<file path="src/rtl/seg_display_scan_pkg.sv">
// seg_pkg: seven-segment font and bit order shared by the display scanner.
package seg_pkg;
  // Segment bit order is {g,f,e,d,c,b,a}; segments[0] = a. Codes are active-high.
  localparam logic [6:0] SEG_OFF = 7'h00;
  localparam logic [16*7-1:0] FONT = {
    7'h71, 7'h79, 7'h5E, 7'h39, 7'h7C, 7'h77, 7'h6F, 7'h7F,
    7'h07, 7'h7D, 7'h6D, 7'h66, 7'h4F, 7'h5B, 7'h06, 7'h3F
  };
  function automatic logic [6:0] hexFont(input logic [3:0] n);
    return FONT[n*7 +: 7];
  endfunction
endpackage

</file>
<file path="src/rtl/seg_display_scan_if.sv">
// seg_display_scan_if: load-side value bus and scanned display outputs.
interface seg_display_scan_if #(parameter int DIGITS = 4) ();
  logic [4*DIGITS-1:0] value;
  logic [DIGITS-1:0] dotMask;
  logic [DIGITS-1:0] blankMask;
  logic load;
  logic [DIGITS-1:0] anodes;
  logic [6:0] segments;
  logic dot;
  logic frameStart;
  modport master (output value, dotMask, blankMask, load, input anodes, segments, dot, frameStart);
  modport slave (input value, dotMask, blankMask, load, output anodes, segments, dot, frameStart);
endinterface

</file>
<file path="src/rtl/seg_display_scan_hex_to_seg.sv">
// hex_to_seg: combinational hex nibble to active-high seven-segment code.
module hex_to_seg
  import seg_pkg::*;
(
  input  logic [3:0] nibble,
  output logic [6:0] segs
);
  assign segs = hexFont(nibble);
endmodule

</file>
<file path="src/rtl/seg_display_scan.sv">
// seg_display_scan: time-multiplexed seven-segment driver with frame-aligned value updates.
module seg_display_scan
  import seg_pkg::*;
#(
  parameter int DIGITS = 4,
  parameter int DIV = 10000,
  parameter int BLANK = 16,
  parameter bit ACTIVE_LOW = 1
) (
  input logic clockSource,
  input logic reset,
  seg_display_scan_if.slave bus
);
  localparam int SW = $clog2(DIV);
  localparam int DW = $clog2(DIGITS);
  logic [SW-1:0] slotCnt;
  logic [DW-1:0] digitIdx;
  logic [4*DIGITS-1:0] pendValue, actValue;
  logic [DIGITS-1:0] pendDot, pendBlank, actDot, actBlank;
  logic slotEnd, boundary, blanking, dotRaw;
  logic [3:0] nibble;
  logic [6:0] font, segRaw;
  logic [DIGITS-1:0] anodeRaw;
  assign slotEnd = slotCnt == SW'(DIV - 1);
  assign boundary = slotEnd && digitIdx == DW'(DIGITS - 1);
  assign blanking = slotCnt < SW'(BLANK);
  assign nibble = actValue[4*digitIdx +: 4];
  hex_to_seg u_font (.nibble(nibble), .segs(font));
  always_comb begin
    anodeRaw = blanking ? '0 : DIGITS'(1) << digitIdx;
    segRaw = (blanking || actBlank[digitIdx]) ? SEG_OFF : font;
    dotRaw = !blanking && !actBlank[digitIdx] && actDot[digitIdx];
  end
  always_ff @(posedge clockSource) begin
    if (reset) begin
      slotCnt <= '0;
      digitIdx <= '0;
    end else begin
      slotCnt <= slotEnd ? '0 : slotCnt + 1'b1;
      if (slotEnd) digitIdx <= digitIdx == DW'(DIGITS - 1) ? '0 : digitIdx + 1'b1;
    end
  end
  // A load coinciding with the boundary bypasses pending so it still lands in the next frame.
  always_ff @(posedge clockSource) begin
    if (reset) begin
      pendValue <= '0;
      pendDot <= '0;
      pendBlank <= '0;
      actValue <= '0;
      actDot <= '0;
      actBlank <= '0;
    end else begin
      if (bus.load) begin
        pendValue <= bus.value;
        pendDot <= bus.dotMask;
        pendBlank <= bus.blankMask;
      end
      if (boundary) begin
        actValue <= bus.load ? bus.value : pendValue;
        actDot <= bus.load ? bus.dotMask : pendDot;
        actBlank <= bus.load ? bus.blankMask : pendBlank;
      end
    end
  end
  always_ff @(posedge clockSource) begin
    if (reset) begin
      bus.anodes <= {DIGITS{ACTIVE_LOW}};
      bus.segments <= {7{ACTIVE_LOW}};
      bus.dot <= ACTIVE_LOW;
      bus.frameStart <= 1'b0;
    end else begin
      bus.anodes <= anodeRaw ^ {DIGITS{ACTIVE_LOW}};
      bus.segments <= segRaw ^ {7{ACTIVE_LOW}};
      bus.dot <= dotRaw ^ ACTIVE_LOW;
      bus.frameStart <= slotCnt == '0 && digitIdx == '0;
    end
  end
endmodule
</file>
<file path="src/flat_wrapper.sv">
// flat-port wrapper written by rule: the top's interface ports become plain ports
module seg_display_scan_flat import seg_pkg::*;
#(
  parameter int DIGITS = 4,
  parameter int DIV = 10000,
  parameter int BLANK = 16,
  parameter bit ACTIVE_LOW = 1
)
  (clockSource, reset, bus_value, bus_dotMask, bus_blankMask, bus_load, bus_anodes, bus_segments, bus_dot, bus_frameStart);
  seg_display_scan_if #(.DIGITS(DIGITS)) bus_i ();
  input logic clockSource;
  input logic reset;
  input wire logic [$bits(bus_i.value)-1:0] bus_value;
  input wire logic [$bits(bus_i.dotMask)-1:0] bus_dotMask;
  input wire logic [$bits(bus_i.blankMask)-1:0] bus_blankMask;
  input wire logic [$bits(bus_i.load)-1:0] bus_load;
  output wire logic [$bits(bus_i.anodes)-1:0] bus_anodes;
  output wire logic [$bits(bus_i.segments)-1:0] bus_segments;
  output wire logic [$bits(bus_i.dot)-1:0] bus_dot;
  output wire logic [$bits(bus_i.frameStart)-1:0] bus_frameStart;
  assign bus_i.value = bus_value;
  assign bus_i.dotMask = bus_dotMask;
  assign bus_i.blankMask = bus_blankMask;
  assign bus_i.load = bus_load;
  assign bus_anodes = bus_i.anodes;
  assign bus_segments = bus_i.segments;
  assign bus_dot = bus_i.dot;
  assign bus_frameStart = bus_i.frameStart;
  seg_display_scan #(.DIGITS(DIGITS), .DIV(DIV), .BLANK(BLANK), .ACTIVE_LOW(ACTIVE_LOW)) u_core (.clockSource(clockSource), .reset(reset), .bus(bus_i));
endmodule
</file>
<file path="config.mk">
export PLATFORM = asap7
export DESIGN_NAME = seg_display_scan_flat
export DESIGN_NICKNAME = d
export VERILOG_FILES = /design/src/rtl/seg_display_scan_pkg.sv /design/src/rtl/seg_display_scan_if.sv /design/src/rtl/seg_display_scan_hex_to_seg.sv /design/src/rtl/seg_display_scan.sv /design/src/flat_wrapper.sv
export SDC_FILE = /design/constraint.sdc
export NUM_CORES = 1
export LEC_CHECK = 0
export BUFFER_PORTS_ARGS = -buffer_cell BUFx2_ASAP7_75t_R
export CAP_MARGIN = 20
export CORE_MARGIN = 2
export CORE_UTILIZATION = 47
export CORNER = WC
export DETAILED_ROUTE_END_ITERATION = 8
export PLACE_DENSITY = 0.68
export SYNTH_ARGS = -nofsm -noshare
export SYNTH_HDL_FRONTEND = slang
export SYNTH_HIERARCHICAL = 1
export SYNTH_MINIMUM_KEEP_SIZE = 0
export SYNTH_SLANG_ARGS = --single-unit
</file>
<file path="constraint.sdc">
# times in ps, capacitances in fF
create_clock -name clockSource -period 652 [get_ports clockSource]
set_clock_uncertainty 10 [all_clocks]
set_input_delay 97.8 -clock clockSource [delete_from_list [all_inputs] [get_ports clockSource]]
set_output_delay 97.8 -clock clockSource [all_outputs]
set_load 0.5 [all_outputs]
</file>
==> qor.yml, run 1 <==
outcome:
  status: "complete, no violations"
synth:
  synth_seq_cells: 77
  netlist.area_leader.share_pct: 42.49
  syn_nets: 428
  ys_warn_count: 34
  syn_area_sq_um: 52.84
  synth_common_cells: "DFFHQNx1, NOR2x1, AND3x1"
  synth_fa_ha_area_share_pct: 0.2483
  synth-compound-area-share_pct: 17.38
  synth_comb_area_leader: "simple AND/OR/NAND/NOR gates"
  ys_types: 35
  synthXorXnorAreaFrac_pct: 1.214
  yosysSeqAreaShare_pct: 42.49
  synth_top_cell_by_area: "DFFHQNx1"
  synthArstFlopShare_pct: 0
  synth-main-ff-cell: "DFFHQNx1"
  syn_inst: 401
  yosys.cell_count.top_type: "DFFHQNx1"
  synthTopCellsByArea: "DFFHQNx1, NOR2x1, AND3x1"
  syn_area_per_cell_sq_um: 0.1318
  yosys.area_share.simple_pct: 30.60
layout:
  antenna_cells: 0
  area_growth_pct: 7.588
  drive_gt1_share_pct: 40.97
  nets: 454
route:
  routed_via_density: 6.411
  wl_per_cell_um: 1.622
  drt_first_pass_iters: 3
  route.vias.total: 3257
  first_iter_violations: 59
  ant_nets: 0
  drcViolationCount: 0
  detail_route.wirelength_um: 824
sta:
  period_share_pct: 86.73
  relSlewSlack_pct: 35.39
  drv_slew: 0
  hold_ws_ps: 37.95
  fin_ws_ps: 86.50
  max_freq_mhz: 1768
  max_slew.worst_pin.slew_ps: 206.7
  finalSetupTns_ps: 0
  setup_viol: 0
  hold_viol: 0
  rsz0062_at_grt: "no"
  period_minus_slack_ps: 565.5
clocking:
  ctsLongestPathBuffers: 2
  cts_made_buffers: 9
  postCtsSetupBuffers: 0
  cts_resized: 0
  clk_latency_ps: 101
  cts_sinks: 77
  cts-root-buf: "BUFx2"
  h-tree-depth: 3
  clk_pin_slew_worst_paths_ps: 55
  tritoncts: "built"
  hold_buffers: 0
global_route:
  top_usage_layer: "M2"
  grt_pass1_vias: 2932
  gr-total-overflow: 0
  grt_use_m3_pct: 7.910
  grt_usage_pct: 4.931
  gr-usage-m4_pct: 3.332
  grt_max_degree: 30
  use_m2_pct: 11.76
  grt_pass1_wl_mm: 1.391
worst_hold_path:
  min_path_type: "input pin to flip-flop"
worst_setup_path:
  crit_slowest_cell: "DFFHQNx1"
  crit_path_max_incr_delay_ps: 154
  crit_type: "flip-flop to flip-flop"
  rrSetupSlack_ps: 87
  path_max_fanout: 14
  start_kind: "flip-flop"
  path_cells: "INVx2 > OAI21x1 > AO21x1 > XOR2x2 > OR3x1 > OA211x2 > NAND2x1"
  cp_top_family: "compound AO/OA/AOI/OAI gates"
  crit_buf_inv: 1
  critPathArrivalTime_ps: 626
  crit_required_ps: 713
  cp-end-kind: "flip-flop"
floorplanning:
  die_h_um: 14.60
  core_sq_um: 108.0
  ios: 40
  rows: 38
  die_w_um: 14.60
  start_util_pct: 48.91
  die_area_sq_um: 213.2
power:
  power_density_nw_per_um2: 3350
  p_leak_uw: 0.7534
  peakVddDrop_mv: 1.867
placed_design:
  hpwlAfterDp_um: 597.9
  dp_slack_ps: 100.8
  routabilityCongestion: 0.5564
  io_buffer_count: 39
flow_run:
  maxCapViolCount: 0
-- placed cells by master (no fill, tap or decap), drive strengths merged --
cell type,instances
AND2,30
AND3,37
AND4,7
AO21,31
AO31,1
AOI21,2
AOI211,1
BUF,58
DFFHQN,77
INV,29
MAJ,1
NAND2,24
NAND3,1
NOR2,50
OA21,26
OA211,13
OA22,1
OAI21,10
OR2,7
OR3,13
OR4,8
OR5,1
XOR2,4
-- logic make-up (layout without fill, tap and decap cells) --
family / Yosys count / count (layout)
adder cells (fa/ha/maj): 1 / 1
AO/OA/AOI/OAI: 85 / 85
flip-flops: 77 / 77
buffers and inverters: 56 / 87
XOR/XNOR: 4 / 4
AND/OR/NAND/NOR: 178 / 178
-- routing by layer --
layer / vias up / wire (um) / part of all wire, %
M1: 1388 / - / -
M2: 1712 / 374 / 45
M3: 137 / 343 / 42
M4: 20 / 88 / 11
M5: 0 / 18 / 2.2
M6: 0 / 0 / 0
M7: - / 0 / 0
-- power breakdown --
part,switching [uW],total (uW),internal (uW)
sequential,1.43,113,112
combinational,5.55,12.9,6.78
clock,36.8,64.2,27.4
total,43.7,190,146
-- worst register-to-register path: cells and delay by family (launching register included) --
kind                   cells  stage delay [ps]
XOR/XNOR                   1               63
buffers and inverters      1               69
AO/OA/AOI/OAI              3              176
AND/OR/NAND/NOR            2               64
flip-flops                 1              154
-- through the flow --
| step | total power, uW | std cells | utilization [%] | instance area [sq um] |
|---|---|---|---|---|
| 3_5_place_dp | 131.1 | 492 | 51.21 | 55.33 |
| 6_report | 190.4 | 508 | 52.62 | 56.85 |
| 5_1_grt | 196.3 | 508 | 52.62 | 56.85 |
| 3_3_place_gp | 131.0 | 492 | 51.21 | 55.33 |
| 4_1_cts | 192.0 | 508 | 52.62 | 56.85 |
| 2_1_floorplan | 128.5 | 401 | - | 52.84 |
-- final cells by class --
cell class / count / area, sq um
Clock buffer: 14 / 1.371
Clock inverter: 2 / 0.1458
Fill cell: 581 / 51.19
Inverter: 27 / 1.254
Multi-Input combinational cell: 268 / 26.13
Sequential cell: 77 / 22.45
Tap cell: 76 / 2.216
Timing Repair Buffer: 44 / 3.281
-- registers in the layout, indices dropped and copies added (netlist names) --
name / cells
u_core/pendValue: 16
u_core/bus.anodes: 4
u_core/bus.segments: 7
u_core/digitIdx: 2
u_core/pendBlank: 4
u_core/actDot: 4
u_core/slotCnt: 14
u_core/bus.dot: 1
u_core/pendDot: 4
u_core/bus.frameStart: 1
u_core/actValue: 16
u_core/actBlank: 4
-- worst paths after layout --
check / from / endpoint / cells past startpoint
worst max-delay path: u_core/digitIdx[0]$_SDFFE_PP0P_ / u_core/bus.segments[0]$_SDFF_PP1_ / 7
worst min-delay path: reset / u_core/digitIdx[1]$_SDFFE_PP0P_ / 3
worst max register to register: u_core/digitIdx[0]$_SDFFE_PP0P_ / u_core/bus.segments[0]$_SDFF_PP1_ / 7
worst min register to register: u_core/slotCnt[4]$_SDFF_PP0_ / u_core/slotCnt[4]$_SDFF_PP0_ / 2
(Power assumes the default switching activity.)
==> inputs of run 2 (changes only) <==
--- a/config.mk
+++ b/config.mk
@@ -7,11 +7,14 @@
 export LEC_CHECK = 0
 export BUFFER_PORTS_ARGS = -buffer_cell BUFx2_ASAP7_75t_R
 export CAP_MARGIN = 20
+export CELL_PAD_IN_SITES_DETAIL_PLACEMENT = 1
+export CELL_PAD_IN_SITES_GLOBAL_PLACEMENT = 1
 export CORE_MARGIN = 2
 export CORE_UTILIZATION = 47
 export CORNER = WC
 export DETAILED_ROUTE_END_ITERATION = 8
-export PLACE_DENSITY = 0.68
+export GPL_TIMING_DRIVEN = 0
+export PLACE_DENSITY = 0.81
 export SYNTH_ARGS = -nofsm -noshare
 export SYNTH_HDL_FRONTEND = slang
 export SYNTH_HIERARCHICAL = 1
==> constraint.sdc (replaced) <==
# times in ps, capacitances in fF
create_clock -name clockSource -period 588 [get_ports clockSource]
set_clock_uncertainty 10 [all_clocks]
set_input_delay 88.2 -clock clockSource [delete_from_list [all_inputs] [get_ports clockSource]]
set_output_delay 88.2 -clock clockSource [all_outputs]
set_load 0.5 [all_outputs]
==> run 2 against run 1 <==
- final cell count is 4.3% higher
- sequential power is 12% higher
- critical path depth is 2 higher
- sequential cell count stayed put
- global-route usage is 0.57 points higher
- non-clock buffer count is 23 higher
- first-iteration DRC count is 15% lower
- largest power group unchanged
==> qor.yml, run 2 (synthesized netlist as in run 1, its figures left out) <==
route:
  route.vias.total: 3329  # +2.2%
  first_iter_violations: 50  # -15%
  route.m3.wl_um: 412  # +20%
  drt_first_pass_iters: 4  # +1
  detail_route.wirelength_um: 910  # +10%
  wl_m4_um: 67  # -24%
  wl_per_cell_um: 1.717  # +5.9%
  drcViolationCount: 0  # unchanged
  m2Wirelength_um: 393  # +5.1%
  ant_nets: 0  # unchanged
  routed_via_density: 6.281  # -2.0%
worst_setup_path:
  start_kind: "flip-flop"
  reg2reg_from: "u_core/digitIdx[0]$_SDFFE_PP0P_"
  cp-end-kind: "flip-flop"
  crit_type: "flip-flop to flip-flop"
  ff2ff_path_depth: 9  # +2
  endpoint: "u_core/bus.segments[0]$_SDFF_PP1_"
  crit_start: "u_core/digitIdx[0]$_SDFFE_PP0P_"
  reg2reg_to: "u_core/bus.segments[0]$_SDFF_PP1_"
  critPathArrivalTime_ps: 633  # +6 ps
  crit_required_ps: 655  # -58 ps
  path_max_fanout: 10  # -4
  rrSetupSlack_ps: 22  # -64 ps
global_route:
  use_m2_pct: 11.79  # +0.026 points
  gr-total-overflow: 0  # unchanged
  grt_pass1_vias: 3347  # +14%
  grt_usage_pct: 5.503  # +0.57 points
  top_usage_layer: "M2"
  grt_max_degree: 13  # -57%
  grt_pass1_wl_mm: 1.536  # +10%
  grt_use_m3_pct: 10.05  # +2.1 points
  gr-usage-m4_pct: 2.666  # -0.67 points
layout:
  drive_gt1_share_pct: 43.83  # +2.9 points
  multi_input_area_sq_um: 26.13  # unchanged
  regArea_sq_um: 22.45  # unchanged
  antenna_cells: 0  # unchanged
  nets: 477  # +5.1%
  area_growth_pct: 12.44
  num-fill-cells: 790  # +36%
  utilization_pct: 54.99  # +2.4 points
  top_regs: "u_core/actValue (16), u_core/pendValue (16), u_core/slotCnt (14)"
  most-common-layout-cells: "DFFHQNx1, BUFx2, NOR2x1"
  final_common_cell: "DFFHQNx1"
floorplanning:
  die_area_sq_um: 213.2  # unchanged
  die_w_um: 14.60  # unchanged
  rows: 38  # unchanged
  ios: 40  # unchanged
  die_h_um: 14.60  # unchanged
  core_sq_um: 108.0  # unchanged
  start_util_pct: 48.91  # unchanged
sta:
  rsz0062_at_grt: "no"
  finalSetupTns_ps: 0  # unchanged
  max_freq_mhz: 1767  # about the same
  max_slew.worst_pin.slew_ps: 90.92  # -115.8 ps
  period_minus_slack_ps: 565.9  # +0.4026 ps
  hold_viol: 0  # unchanged
  drv_slew: 0  # unchanged
  setup_viol: 0  # unchanged
  period_share_pct: 96.24  # +9.5 points
  relSlewSlack_pct: 71.59  # +36 points
  hold_ws_ps: 30.59  # -7.358 ps
  fin_ws_ps: 22.10  # -64.40 ps
clocking:
  clk_latency_ps: 101  # about the same
  clk_pin_slew_worst_paths_ps: 54  # about the same
  cts_sinks: 77  # unchanged
  tritoncts: "built"
  ctsLongestPathBuffers: 2  # unchanged
  hold_buffers: 0  # unchanged
  cts_made_buffers: 9  # unchanged
  cts_resized: 0  # unchanged
  cts-root-buf: "BUFx2"
  h-tree-depth: 3  # unchanged
power:
  power_density_nw_per_um2: 3627  # +8.3%
  peakVddDrop_mv: 2.993  # +60%
  p_leak_uw: 0.8390  # +11%
placed_design:
  io_buffer_count: 37  # -5.1%
  hpwlAfterDp_um: 704.9  # +18%
  dp_slack_ps: -4.105  # -104.9 ps
  routabilityCongestion: 0.5420  # -2.6%
flow_run:
  maxCapViolCount: 0  # unchanged
outcome:
  status: "complete, no violations"
worst_hold_path:
  min_path_type: "input pin to flip-flop"
run 2: changes by cell type in the layout (fill, tap and decap cells not counted):
| cell | before | now |
|---|---|---|
| BUFx6f | 1 | 9 |
| BUFx2 | 53 | 59 |
| BUFx3 | 0 | 6 |
| BUFx10 | 2 | 0 |
| BUFx4f | 2 | 4 |
| BUFx24 | 0 | 1 |
| BUFx8 | 0 | 1 |
run 2: layer usage:
layer | up-vias | part of all wire, %
M1 | 1433 | -
M2 | 1774 | 43
M3 | 91 | 45
M4 | 27 | 7.4
M5 | 2 | 4.0
M6 | 2 | 0
M7 | - | 0
run 2: how the worst min path moves through the flow:
| stage | start | cells after the start | endpoint | slack, ps |
|---|---|---|---|---|
| after floorplan | u_core/slotCnt[4]$_SDFF_PP0_ | 2 | u_core/slotCnt[4]$_SDFF_PP0_ | 92 |
| after global placement | u_core/slotCnt[13]$_SDFF_PP0_ | 2 | u_core/slotCnt[13]$_SDFF_PP0_ | 95 |
| after detailed placement | u_core/slotCnt[4]$_SDFF_PP0_ | 2 | u_core/slotCnt[4]$_SDFF_PP0_ | 97 |
| after CTS | reset | 3 | u_core/slotCnt[13]$_SDFF_PP0_ | 25 |
| after global routing | bus_blankMask[2] | 3 | u_core/pendBlank[2]$_SDFF_PP0_ | 17 |
| final | reset | 3 | u_core/slotCnt[13]$_SDFF_PP0_ | 31 |
run 2: through the flow:
step / cell area, sq um / power [uW] / cells
floorplan: 52.84 / 142.4 / 401
global placement: 57.75 / 145.8 / 514
detailed placement: 57.75 / 146.1 / 514
CTS: 59.41 / 217.1 / 530
global route: 59.41 / 222.2 / 530
finish: 59.41 / 215.5 / 530
run 2: area by class of cell:
| type | count | area share [%] |
|---|---|---|
| Multi-Input combinational cell | 268 | 43.98 |
| Sequential cell | 77 | 37.79 |
| Buffer | 29 | 5.055 |
| Timing Repair Buffer | 38 | 4.663 |
| Tap cell | 76 | 3.730 |
| Clock buffer | 13 | 2.429 |
| Inverter | 27 | 2.110 |
| Clock inverter | 2 | 0.2454 |
run 2: critical path, cell delays in order (launching register included):
cell and delay (ps):
DFFHQNx1 93, BUFx2 57, BUFx2 58, OA211x2 57
AO21x1 62, OR2x6 59, OR3x1 45, OA211x2 58
BUFx6f 27, NAND2x1 16
run 2: power by group:
part,internal (uW),total [uW],switching (uW)
Combinational,7.95,15.0,6.45
Clock,33.7,74.7,41.0
Sequential,124,126,1.64
run 2: what timing repair did:
item | in CTS | in global routing
setup buffers | 1 | 0
setup endpoints to repair | 3 | 0
hold endpoints to repair | 0 | 0
==> inputs of run 3 (changes only) <==
--- a/config.mk
+++ b/config.mk
@@ -10,11 +10,11 @@
 export CELL_PAD_IN_SITES_DETAIL_PLACEMENT = 1
 export CELL_PAD_IN_SITES_GLOBAL_PLACEMENT = 1
 export CORE_MARGIN = 2
-export CORE_UTILIZATION = 47
+export CORE_UTILIZATION = 35
 export CORNER = WC
 export DETAILED_ROUTE_END_ITERATION = 8
 export GPL_TIMING_DRIVEN = 0
-export PLACE_DENSITY = 0.81
+export PLACE_DENSITY = 0.64
 export SYNTH_ARGS = -nofsm -noshare
 export SYNTH_HDL_FRONTEND = slang
 export SYNTH_HIERARCHICAL = 1
==> run 3 against run 2 <==
- final area increased by 0.74%
- non-clock buffer count unchanged
- clock power is 4.7% higher
- count of clock-buffer cells in the layout grew 2
- first-iteration DRC count up 6.0%
- via count is 2.6% lower
- largest power group unchanged
- sequential share of layout area is 0.28 points lower
- sequential power hardly changed
- final cell count rose by 2.3%
- setup slack gained 19 ps
==> qor.yml, run 3 (synthesized netlist as in run 1, its figures left out) <==
outcome:
  status: "complete, no violations"
global_route:
  grt_pass1_wl_mm: 1.556  # +1.3%
  grt_max_degree: 12  # -1
  grt_pass1_vias: 3155  # -5.7%
  grt_usage_pct: 4.601  # -0.90 points
  gr-total-overflow: 0  # unchanged
layout:
  antenna_cells: 0  # unchanged
  nets: 477  # unchanged
  top_regs: "u_core/actValue (16), u_core/pendValue (16), u_core/slotCnt (14)"
  fin_area_sq_um: 59.85  # +0.74%
  drive_gt1_share_pct: 43.83  # unchanged
  multi_input_area_sq_um: 26.13  # unchanged
  most-common-layout-cells: "DFFHQNx1, BUFx2, NOR2x1"
  num-fill-cells: 895  # +13%
  final_common_cell: "DFFHQNx1"
  area_growth_pct: 13.27
  regArea_sq_um: 22.45  # unchanged
power:
  peakVddDrop_mv: 0.9231  # -69%
  power_density_nw_per_um2: 3667  # +1.1%
  netSwitchingFraction_pct: 21.59  # -1.2 points
  p_sw_uw: 47.38  # -3.5%
  power_uw: 219.5  # +1.8%
  p_int_uw: 171.2  # +3.4%
  combPwrFrac_pct: 6.8  # -0.2 points
  p_clk_share_pct: 35.6  # +0.9 points
  p_leak_uw: 0.8417  # +0.32%
  seqPwrFrac_pct: 57.5  # -0.9 points
sta:
  rsz0062_at_grt: "no"
  max_slew.worst_pin.slew_ps: 92.13  # +1.203 ps
  hold_viol: 0  # unchanged
  period_share_pct: 93.02  # -3.2 points
  relSlewSlack_pct: 71.21  # -0.38 points
  max_freq_mhz: 1828  # +3.5%
  setup_viol: 0  # unchanged
  period_minus_slack_ps: 547.0  # -18.92 ps
  drv_slew: 0  # unchanged
route:
  detail_route.wirelength_um: 959  # +5.4%
  route.vias.total: 3241  # -2.6%
  routed_via_density: 5.980  # -4.8%
  drt_first_pass_iters: 2  # -2
  first_iter_violations: 53  # +6.0%
  wl_per_cell_um: 1.769  # +3.1%
  ant_nets: 0  # unchanged
  drcViolationCount: 0  # unchanged
floorplanning:
  rows: 44  # +16%
  die_area_sq_um: 265.2  # +24%
  start_util_pct: 36.44  # -12 points
  core_sq_um: 145.0  # +34%
  ios: 40  # unchanged
  die_w_um: 16.29  # +12%
  die_h_um: 16.29  # +12%
flow_run:
  maxCapViolCount: 0  # unchanged
placed_design:
  dpl_cell_area_sq_um: 58.10  # +0.61%
  io_buffer_count: 37  # unchanged
  routabilityCongestion: 0.5418  # about the same
  hpwlAfterDp_um: 732.3  # +3.9%
worst_hold_path:
  min-delay-start: "reset"
  min_path_type: "input pin to flip-flop"
  worstHoldPathCells: 3  # unchanged
  holdPathEnd: "u_core/slotCnt[13]$_SDFF_PP0_"
worst_setup_path:
  crit_required_ps: 649  # -6 ps
  path_common_cell: "OA211x2"
  crit_type: "flip-flop to flip-flop"
  rrSetupSlack_ps: 41  # +19 ps
  crit_slowest_cell: "DFFHQNx1"
  critPathArrivalTime_ps: 608  # -25 ps
  crit_buf_inv: 3  # unchanged
  path_max_fanout: 10  # unchanged
  ff2ff_path_depth: 9  # unchanged
  start_kind: "flip-flop"
  cp_top_family: "compound AO/OA/AOI/OAI gates"
  reg2reg_to: "u_core/bus.segments[0]$_SDFF_PP1_"
  crit_path_max_incr_delay_ps: 85  # -8 ps
  path_cells: "BUFx3 > BUFx2 > OA211x2 > AO21x1 > OR2x6 > OR3x1 > OA211x2 > BUFx6f > NAND2x1"
  reg2reg_from: "u_core/digitIdx[0]$_SDFFE_PP0P_"
  cp-end-kind: "flip-flop"
clocking:
  ctsLongestPathBuffers: 2  # unchanged
  hold_buffers: 0  # unchanged
  tritoncts: "built"
  h-tree-depth: 3  # unchanged
  cts_sinks: 77  # unchanged
  cts_made_buffers: 9  # unchanged
  cts-root-buf: "BUFx4"
  clk_pin_slew_worst_paths_ps: 34  # -20 ps
  clk_latency_ps: 93  # -8 ps
-- run 3: changes by cell type in the layout (fill, tap and decap cells not counted), sizes merged --
cell,delta
INV,-2
BUF,+2
-- run 3: power groups by stage --
| stage | Clock, uW | Sequential, uW | Combinational (uW) |
|---|---|---|---|
| detailed placement | 0 | 131 | 15.2 |
| finish | 78.2 | 126 | 15.0 |
| floorplan | 0 | 131 | 11.6 |
| global placement | 0 | 131 | 15.1 |
| CTS | 80.6 | 126 | 15.2 |
| global route | 84.1 | 126 | 15.9 |
-- run 3: worst max-delay path by stage --
stage | cells past startpoint | start | slack, ps | end
2_1_floorplan | 9 | u_core/digitIdx[0]$_SDFFE_PP0P_ | 33 | u_core/bus.segments[0]$_SDFF_PP1_
3_3_place_gp | 9 | u_core/digitIdx[0]$_SDFFE_PP0P_ | -7 | u_core/bus.segments[6]$_SDFF_PP1_
3_5_place_dp | 9 | u_core/digitIdx[0]$_SDFFE_PP0P_ | -9 | u_core/bus.segments[6]$_SDFF_PP1_
4_1_cts | 9 | u_core/digitIdx[0]$_SDFFE_PP0P_ | 2 | u_core/bus.segments[6]$_SDFF_PP1_
5_1_grt | 9 | u_core/digitIdx[0]$_SDFFE_PP0P_ | 23 | u_core/bus.segments[6]$_SDFF_PP1_
6_report | 9 | u_core/digitIdx[0]$_SDFFE_PP0P_ | 41 | u_core/bus.segments[0]$_SDFF_PP1_
-- run 3: timing repair --
item,4_1_cts,5_1_grt
setup buffers,0,1
endpoints found under the setup margin,3,3
cloned,0,0
endpoints found under the hold margin,0,0
resized for setup,1,0
pin swaps,0,0
-- run 3: metrics by stage --
| stage | hold WS [ps] | cells | setup WS, ps | TNS [ps] | util [%] |
|---|---|---|---|---|---|
| 4_1_cts | 40.16 | 541 | 1.964 | 0 | 41.23 |
| 5_1_grt | 39.55 | 542 | 23.23 | 0 | 41.28 |
| 2_1_floorplan | 91.53 | 401 | 32.90 | 0 | - |
| 6_report | 43.45 | 542 | 41.02 | 0 | 41.28 |
| 3_5_place_dp | 96.70 | 526 | -9.235 | -19.86 | 40.07 |
| 3_3_place_gp | 95.07 | 526 | -7.038 | -12.22 | 40.07 |
-- run 3: final cells by class --
type,count,share of cell area (%)
plain buffers,29,5.043
multi-input cells,268,43.65
repair buffers,38,4.629
flip-flops and latches,77,37.52
inverters,27,2.095
clock buffers,15,2.777
well taps,88,4.287
-- run 3: worst reg2reg max path, stage by stage (launching register included) --
cell and delay (ps):
DFFHQNx1 85, BUFx3 48, BUFx2 57, OA211x2 58, AO21x1 61, OR2x6 59, OR3x1 46, OA211x2 58
BUFx6f 27, NAND2x1 16
-- run 3: routing by layer --
metal,wire [um],vias up,GRT usage (%)
M1,-,1433,-
M2,452,1691,10.69
M3,403,90,7.786
M4,62,27,1.960
M5,40,0,2.206
M6,0,0,0
M7,0,-,0
